<file path="config.mk">
export PLATFORM = asap7
export DESIGN_NAME = ser_bitstream_src
export DESIGN_NICKNAME = d
export VERILOG_FILES = /design/src/rtl/ser_pkg.sv /design/src/rtl/ser_bitstream_src.sv
export SDC_FILE = /design/constraint.sdc
export NUM_CORES = 1
export LEC_CHECK = 0
export ABC_AREA = 1
export BUFFER_PORTS_ARGS = -buffer_cell BUFx2_ASAP7_75t_R
export CORE_AREA = 1 1 6.6 6.8
export CORNER = TC
export CTS_BUF_LIST = BUFx16f_ASAP7_75t_R
export DETAILED_ROUTE_END_ITERATION = 6
export DIE_AREA = 0 0 7.6 7.8
export GPL_ROUTABILITY_DRIVEN = 0
export SETUP_SLACK_MARGIN = 15.0
export SLEW_MARGIN = 20
export SYNTH_ARGS = -nofsm -noshare
export SYNTH_HDL_FRONTEND = slang
export SYNTH_SLANG_ARGS = --single-unit
</file>
<file path="constraint.sdc">
# times in ps, capacitances in fF
create_clock -name clk -period 375 [get_ports clk]
set_clock_uncertainty 20 [all_clocks]
set_input_delay 75 -clock clk [delete_from_list [all_inputs] [get_ports clk]]
set_output_delay 75 -clock clk [all_outputs]
set_load 2 [all_outputs]
</file>
<file path="src/rtl/ser_pkg.sv">
// ser_pkg: shared state encoding and sizing helpers for the serial bitstream source.
package ser_pkg;
  typedef enum logic [1:0] {IDLE, SHIFT, PARITY} ser_state_t;
  localparam int SER_MAX_WIDTH = 32;
  function automatic int cnt_w(input int w);
    return (w < 2) ? 1 : $clog2(w);
  endfunction
endpackage

</file>
<file path="src/rtl/ser_bitstream_src.sv">
// ser_bitstream_src: valid/ready word in, gapless serial bitstream out to the sequence detector.
// Define SER_PARITY_EN to append an even-parity bit cycle after each word.
module ser_bitstream_src
  import ser_pkg::*;
#(
  parameter int WIDTH     = 8,
  parameter bit MSB_FIRST = 1
) (
  input  logic             clk,
  input  logic             reset,
  input  logic             in_valid,
  input  logic [WIDTH-1:0] in_data,
  output logic             in_ready,
  output logic             x,
  output logic             x_valid,
  output logic             busy,
  output logic             word_done
);
  localparam int CW = cnt_w(WIDTH);
  localparam logic [CW-1:0] LAST = CW'(WIDTH - 1);
`ifdef SER_PARITY_EN
  localparam bit PAR = 1'b1;
`else
  localparam bit PAR = 1'b0;
`endif
  ser_state_t state, state_n;
  logic [WIDTH-1:0] sh, sh_n, rev, ld;
  logic [CW-1:0] bit_cnt, bit_cnt_n;
  logic par, par_n, x_n, x_valid_n, busy_n, word_done_n, acc, last;
  assign rev = {<<{in_data}};
  // the shifter always drains from the top, so LSB-first words are loaded reversed
  assign ld = MSB_FIRST ? in_data : rev;
  assign last = (state == SHIFT) && (bit_cnt == LAST);
`ifdef SER_PARITY_EN
  assign in_ready = (state == IDLE) || (state == PARITY);
`else
  assign in_ready = (state == IDLE) || last;
`endif
  assign acc = in_valid & in_ready;
  always_comb begin
    state_n     = state;
    sh_n        = sh;
    bit_cnt_n   = bit_cnt;
    par_n       = par;
    x_n         = 1'b0;
    x_valid_n   = 1'b0;
    busy_n      = 1'b0;
    word_done_n = 1'b0;
    if (acc) begin
      state_n   = SHIFT;
      sh_n      = ld << 1;
      bit_cnt_n = '0;
      par_n     = ^in_data;
      x_n       = ld[WIDTH-1];
      x_valid_n = 1'b1;
      busy_n    = 1'b1;
    end else if (state == SHIFT && !last) begin
      sh_n        = sh << 1;
      bit_cnt_n   = bit_cnt + 1'b1;
      x_n         = sh[WIDTH-1];
      x_valid_n   = 1'b1;
      busy_n      = 1'b1;
      word_done_n = !PAR && (bit_cnt_n == LAST);
    end else if (PAR && last) begin
      state_n     = PARITY;
      x_n         = par;
      x_valid_n   = 1'b1;
      busy_n      = 1'b1;
      word_done_n = 1'b1;
    end else begin
      state_n = IDLE;
    end
  end
  always_ff @(posedge clk or negedge reset) begin
    if (!reset) begin
      state     <= IDLE;
      sh        <= '0;
      bit_cnt   <= '0;
      par       <= 1'b0;
      x         <= 1'b0;
      x_valid   <= 1'b0;
      busy      <= 1'b0;
      word_done <= 1'b0;
    end else begin
      state     <= state_n;
      sh        <= sh_n;
      bit_cnt   <= bit_cnt_n;
      par       <= par_n;
      x         <= x_n;
      x_valid   <= x_valid_n;
      busy      <= busy_n;
      word_done <= word_done_n;
    end
  end
endmodule

</file>
Word level (Yosys, flattened, before mapping)
Cells that the tools add are included.

Output and inout port bits: 5. Flip-flop bits (word level): 16. Bits of input ports: 11. Word-level logic and storage cells: 30.

Bitwise operators: 1. Multiplexer cells: 12. Equal/unequal tests: 4. Reduce and logical (&&, ||, !) cells: 6. $add $sub $neg: 1.

Operators with widths (number): two-way mux 8 bit (2); equality test 3 bit (second input constant) (2); two-way mux 1 bit (6); two-way mux 3 bit (2); two-way mux 2 bit (2); adder 3 x 1 -> 3 bit (second input constant) (1); equality test 2 x 1 -> 1 bit (second input constant) (1); logical AND 1 bit (2); zero test 2 bit (1); != test 2 bit (second input constant) (1); nonzero test 2 bit (1); bitwise AND 1 bit (1); zero test 1 bit (1); logical OR 1 bit (1).

Longest topological paths before layout
Gate-level depths: netlist of the first run.

Word-level depth: 6. Mapped depth: 5. Mapped depth without buffers: 5.

Worst setup path after synthesis of the first run
Ideal clock, no wire load.

Kind: register to register. Start point: register bit_cnt[1]. End point: register sh[5]. Setup slack: 127.2 ps. Arrival time: 203.5 ps. Required time: 330.7 ps. Stages on the path, launching flop included: 6. Cell sequence: DFFASRHQNx1 NOR2x2 NAND2x2 AOI21x1 NAND2x1 NAND2x1.

Longest elaborated chain between the ends: 5. Elaborated cells between the ends (all ways): 8. Classes of those cells: 1 x eq/ne; 1 x mux; 1 x bitwise; 5 x reduce/logical.

Ends and longest elaborated chain: start, declared (line ser_bitstream_src.sv:28) `logic [CW-1:0] bit_cnt, bit_cnt_n;`; start signal, assigned (line ser_bitstream_src.sv:87) `bit_cnt <= bit_cnt_n;`; equality test 3 bit * (line ser_bitstream_src.sv:33) `assign last = (state == SHIFT) && (bit_cnt == LAST);`; logical AND 1 bit * (line ser_bitstream_src.sv:33); logical OR 1 bit or zero test 1 bit (tied branches) (line ser_bitstream_src.sv:37, ser_bitstream_src.sv:57); bitwise AND 1 bit or logical AND 1 bit (tied branches) (line ser_bitstream_src.sv:39, ser_bitstream_src.sv:57); two-way mux 8 bit or nonzero test 2 bit (tied branches); end signal, assigned (line ser_bitstream_src.sv:86) `sh <= sh_n;`; end, declared (line ser_bitstream_src.sv:27) `logic [WIDTH-1:0] sh, sh_n, rev, ld;`.

Every way passes the cells marked *; elsewhere a longest branch is shown, timed or not. A chain may end at the register's enable or synchronous reset.

Worst setup path in the final report of the first run
Start point: register state[0]. End point: output port in_ready.

Longest elaborated chain between the ends: 3. Elaborated cells between the ends (all ways): 4. Classes of those cells: 1 x eq/ne; 3 x reduce/logical.

Ends and longest elaborated chain: start, declared (line ser_bitstream_src.sv:26) `ser_state_t state, state_n;`; start signal, assigned (line ser_bitstream_src.sv:85) `state <= state_n;`; equality test 2 x 1 -> 1 bit (line ser_bitstream_src.sv:33); logical AND 1 bit (line ser_bitstream_src.sv:33); logical OR 1 bit * (line ser_bitstream_src.sv:37) `assign in_ready = (state == IDLE) || last;`; end, declared (line ser_bitstream_src.sv:13) `output logic in_ready,`.

Marked as above.

==> results.json, run 1 <==
{
  "io-pin-count": 16,
  "avgViaCountPerCell": 4.62,
  "period_minus_slack_ps": 303,
  "hp-class": "in2async",
  "cp-start-kind": "flop",
  "dieHeight_um": 7.80,
  "place_ws_ps": 109,
  "num_antenna_cells": 0,
  "clkTransAtPathRegs_ps": 9,
  "hold_viol": 0,
  "synth-seq-cells": 14,
  "grt_pass1_wl_um": 306,
  "grt_usage": 0.0424,
  "drive_above_1_share": 0.238,
  "rsz0062_at_grt": "no",
  "grt_start_max_net_pins": 15,
  "wirelength_um": 173,
  "min_period_over_period": 0.807,
  "via_count": 679,
  "dr.pass1.iters": 2,
  "yosysSeqAreaShare": 0.490,
  "cp.arrival_ps": 208,
  "holdWs_ps": 26.2,
  "dp.cells": 143,
  "fp.dieArea_um2": 59.3,
  "crit_required_ps": 280,
  "reg2reg_depth": 5,
  "r2r_start": "bit_cnt[1]$_DFFE_PN0P_",
  "worst_slack_ps": 72.3,
  "placed_area_um2": 13.6,
  "power_density_mw_per_mm2": 17800,
  "leakage_nw": 9.07,
  "grt_use_m2": 0.0881,
  "peakVddDrop_mv": 7.72,
  "crit_type": "reg2out",
  "relSlewSlack": 0.657,
  "maxCapViolations": 0,
  "ant_nets": 0,
  "core_um2": 31.5,
  "portBuffers": 15,
  "syn_to_final_growth_pct": 34.6,
  "die_w_um": 7.60,
  "finalSetupTns_ps": 0,
  "dpl.hpwl_um": 127,
  "comb_power_share": 0.380,
  "top_usage_layer": "M2",
  "max_stage_delay_ps": 93,
  "tritoncts": "done",
  "route.detailed.drc": 0,
  "m3_usage": 0.0755,
  "clock_power_share": 0.293,
  "h-tree-depth": 1,
  "post_drt_wl_per_cell_um": 1.18,
  "drt_iter0_markers": 6,
  "clockBufferDepth": 2,
  "yosys-top-cells-area": "DFFASRHQNx1, NAND2x1, AOI211x1, AOI21x1, INVx1",
  "swShare": 0.382,
  "p_switching_mw": 0.0989,
  "final_cell_area_um2": 14.6,
  "clk_latency_ps": 35,
  "critPathCaptureType": "output port",
  "r2r-end": "sh[2]$_DFFE_PN0P_",
  "p_int_mw": 0.160,
  "crit_fanout": 9,
  "maxSlewViolCount": 0,
  "postCtsSetupBuffers": 0,
  "ys_types": 17,
  "synth.avg_cell_area_um2": 0.144,
  "grt_overflow": 0,
  "sequentialPowerShare": 0.327,
  "instances_no_fill": 147,
  "grt_pass1_vias": 662,
  "synth_top_area_share": 0.490,
  "tightest_slew_ps": 110,
  "cts_root_buf": "BUFx16f",
  "start_util": 0.344,
  "finalNetCount": 117,
  "rows": 21,
  "regToRegSetupSlack_ps": 114,
  "setup_viol": 0,
  "cts_resized": 0,
  "synth_warnings": 1,
  "ctsHoldBuffers": 0,
  "synth_area_um2": 10.8,
  "syn_inst": 75,
  "clock_sinks": 14,
  "status": "finished, final reports clean",
  "crit_chain": "INVx2, NAND2x1, BUFx2",
  "fmax_mhz": 3300,
  "numCtsBuffers": 3,
  "use_m4": 0.0255,
  "layout_common_cells": "NAND2x1, BUFx2, INVx1, DFFASRHQNx1, TIEHIx1",
  "yosysTopAreaCell": "DFFASRHQNx1",
  "cp_slowest_cell": "DFFASRHQNx1"
}
==> registers in the layout, summed over array words and instances (netlist names) <==
name	cells
bit_cnt	3
busy	1
sh	7
state	1
word_done	1
x	1
==> power groups by stage <==
| stage | clock network, mW | logic (mW) | registers [mW] |
|---|---|---|---|
| 2_1_floorplan | 0 | 0.0874 | 0.0806 |
| 3_3_place_gp | 0 | 0.0984 | 0.0857 |
| 3_5_place_dp | 0 | 0.0992 | 0.0856 |
| 4_1_cts | 0.0766 | 0.0999 | 0.0851 |
| 5_1_grt | 0.0785 | 0.105 | 0.0861 |
| 6_report | 0.0760 | 0.0984 | 0.0848 |
==> cells by family (layout without fill, tap and decap cells) <==
logic type             Yosys count  in the layout  synth area share
buffers and inverters           19             36            0.0902
other                            1             14           0.00404
AND/OR/NAND/NOR                 22             22             0.188
AO/OA/AOI/OAI                   19             19             0.227
flip-flops                      14             14             0.490
==> synth_stat cells, drive strengths merged <==
cell and instances:
AND3 2, DFFASRHQN 14, OA21 1, OAI21 1, NOR2 4, AOI211 6, AOI21 8, TIEHI 1
BUF 2, NAND2 16, INV 17, AO21 3
==> cell type report <==
class / instances / area (µm²)
Inverter: 17 / 0.816
Clock inverter: 1 / 0.0583
Tie cell: 14 / 0.612
Fill cell: 179 / 17.0
Sequential cell: 14 / 5.31
Tap cell: 42 / 1.22
Timing Repair Buffer: 15 / 1.09
Multi-Input combinational cell: 41 / 4.51
Clock buffer: 3 / 0.962
==> metal layers <==
metal | share of wire | wire length (µm) | up-vias
M7 | 0 | 0 | -
M6 | 0 | 0 | 0
M5 | 0.035 | 6 | 0
M4 | 0.12 | 21 | 10
M3 | 0.45 | 78 | 29
M2 | 0.38 | 66 | 363
M1 | - | - | 277
==> through the flow <==
stage / util / total power, mW
after global routing: 0.462 / 0.270
final: 0.462 / 0.259
after floorplan: - / 0.168
after global placement: 0.430 / 0.184
after detailed placement: 0.430 / 0.185
after CTS: 0.462 / 0.262
==> how the worst max path moves through the flow <==
stage                            from           endpoint  slack, ps  depth (start not counted)
2_1_floorplan  bit_cnt[1]$_DFFE_PN0P_  sh[5]$_DFFE_PN0P_        127                          5
3_3_place_gp   bit_cnt[1]$_DFFE_PN0P_  sh[5]$_DFFE_PN0P_        110                          5
3_5_place_dp     state[0]$_DFFE_PN0P_           in_ready        109                          3
4_1_cts        bit_cnt[1]$_DFFE_PN0P_           in_ready         71                          4
5_1_grt          state[0]$_DFFE_PN0P_           in_ready         63                          3
6_report         state[0]$_DFFE_PN0P_           in_ready         72                          3
==> worst max-delay path, delay by kind of cell (launching register included) <==
family                 cells  cell delay, ps
flip-flops                 1              93
buffers and inverters      2              53
AND/OR/NAND/NOR            1              24
Power figures use the tool's default switching activity.
==> run 2, diff against run 1 <==
clock period = 303 ps   (was 375 ps; I/O delays follow)
==> run 2 against run 1 <==
  * Setup slack got worse by 40 ps
  * Sequential share of layout area fell by 0.43 points
  * Final area rose by 1.2%
  * Via count fell by 2.5%
  * Hold slack got worse by 15 ps
  * Critical endpoint unchanged
  * Critical path type unchanged
  * Largest cell class unchanged
  * Die area did not move
==> results.json, run 2 (synthesis gave the netlist of run 1 again) <==
{
  "status": "finished, final reports clean",
  "numCtsBuffers": 3,
  "p_switching_mw": 0.123,
  "ctsHoldBuffers": 0,
  "holdWs_ps": 11.6,
  "crit_chain": "INVx2, NAND2x2, NAND2x1, BUFx2",
  "clockBufferDepth": 2,
  "crit_fanout": 8,
  "syn_to_final_growth_pct": 36.2,
  "avgViaCountPerCell": 4.44,
  "maxSlewViolCount": 0,
  "rows": 21,
  "cp.arrival_ps": 190,
  "fp.dieArea_um2": 59.3,
  "num_antenna_cells": 0,
  "rsz0062_at_grt": "no",
  "critPathCaptureType": "output port",
  "core_um2": 31.5,
  "peakVddDrop_mv": 8.66,
  "post_drt_wl_per_cell_um": 1.17,
  "fin_total_pwr_mw": 0.325,
  "cts_root_buf": "BUFx16f",
  "fmax_mhz": 3700,
  "finalSetupTns_ps": 0,
  "setup_viol": 0,
  "place_ws_ps": 40.9,
  "dr.pass1.iters": 2,
  "p_int_mw": 0.202,
  "drive_above_1_share": 0.252,
  "sequentialPowerShare": 0.313,
  "wirelength_um": 175,
  "die_w_um": 7.60,
  "dieHeight_um": 7.80,
  "h-tree-depth": 1,
  "cp-start-kind": "flop",
  "grt_pass1_vias": 672,
  "cts_resized": 0,
  "top_regs": "sh: 7 flops, bit_cnt: 3 flops",
  "clk_latency_ps": 35,
  "crit_type": "reg2out",
  "route.detailed.drc": 0,
  "drt_iter0_markers": 18,
  "grt_pass1_wl_um": 308,
  "tritoncts": "done",
  "max_stage_delay_ps": 63,
  "cp_slowest_cell": "DFFASRHQNx1",
  "ant_nets": 0,
  "via_count": 662,
  "largest_reg_flops": 7,
  "clock_sinks": 14,
  "period_minus_slack_ps": 271,
  "finalNetCount": 119,
  "grt_overflow": 0,
  "tightest_slew_ps": 103,
  "crit_family": "flip-flops",
  "maxCapViolations": 0,
  "io-pin-count": 16,
  "clkTransAtPathRegs_ps": 9,
  "top_register": "sh",
  "layout_common_cells": "NAND2x1, BUFx2, INVx1, DFFASRHQNx1, TIEHIx1",
  "swShare": 0.377,
  "relSlewSlack": 0.678,
  "hp-class": "in2async",
  "worst_slack_ps": 32.4,
  "leakage_nw": 9.35,
  "fillerInstances": 183,
  "grt_usage": 0.0434,
  "crit_required_ps": 222,
  "finish.utilization": 0.468,
  "min_period_over_period": 0.893,
  "comb_power_share": 0.400,
  "start_util": 0.344,
  "crit_buf_inv": 2,
  "clock_power_share": 0.288,
  "grt_start_max_net_pins": 15,
  "portBuffers": 15,
  "hold_viol": 0,
  "dpl.hpwl_um": 134,
  "power_density_mw_per_mm2": 22000
}
==> run 2: cell types whose count changed in the layout (fill, tap and decap cells not counted) <==
cell / previous run / this run
BUFx3: 0 / 2
==> run 2: timing repair <==
action / CTS / global route
endpoints found under the setup margin: 1 / 0
setup buffers: 1 / 0
hold endpoints to repair: 0 / 0
==> run 2: power groups by stage <==
stage	Combinational, mW	Sequential [mW]	Clock [mW]
floorplan	0.108	0.0997	0
global placement	0.127	0.102	0
detailed placement	0.128	0.103	0
CTS	0.132	0.102	0.0944
global route	0.139	0.103	0.0967
finish	0.130	0.102	0.0936
==> run 2: final timing paths <==
kind / startpoint / endpoint / slack [ps] / cells past startpoint
max: bit_cnt[2]$_DFFE_PN0P_ / in_ready / 32 / 4
min: reset / x$_DFF_PN0_ / 12 / 1
max reg2reg: bit_cnt[2]$_DFFE_PN0P_ / sh[2]$_DFFE_PN0P_ / 62 / 5
min reg2reg: sh[1]$_DFFE_PN0P_ / sh[1]$_DFFE_PN0P_ / 40 / 1
max in group asynchronous: reset / bit_cnt[1]$_DFFE_PN0P_ / 236 / 1
min in group clk: in_data[4] / sh[5]$_DFFE_PN0P_ / 27 / 3
==> run 2: worst register-to-register path, stage by stage (launching register included) <==
cell and delay [ps]:
DFFASRHQNx1 63, INVx2 31, NAND2x2 18, AOI21x1 52
AOI21x1 23, NAND2x1 14
==> run 2: area by class of cell <==
class / instances / area (µm²) / area share
Timing Repair Buffer: 17 / 1.27 / 0.0860
Inverter: 17 / 0.816 / 0.0553
Clock buffer: 3 / 0.962 / 0.0652
Tap cell: 42 / 1.22 / 0.0830
Tie cell: 14 / 0.612 / 0.0415
Sequential cell: 14 / 5.31 / 0.360
Multi-Input combinational cell: 41 / 4.51 / 0.305
Clock inverter: 1 / 0.0583 / 0.00395
==> run 2: routing by layer <==
layer  vias up  GRT usage  wire, µm
M1         281          -         -
M2         346     0.0942        70
M3          27     0.0728        78
M4           8     0.0214        17
M5           0     0.0291         8
M6           0          0         0
M7           -          0         0
==> run 2: per-stage QoR <==
step / instance area (µm²) / instances
6_report: 14.8 / 149
5_1_grt: 14.8 / 149
4_1_cts: 14.8 / 149
3_5_place_dp: 13.6 / 144
3_3_place_gp: 13.6 / 144
2_1_floorplan: 11.4 / 88
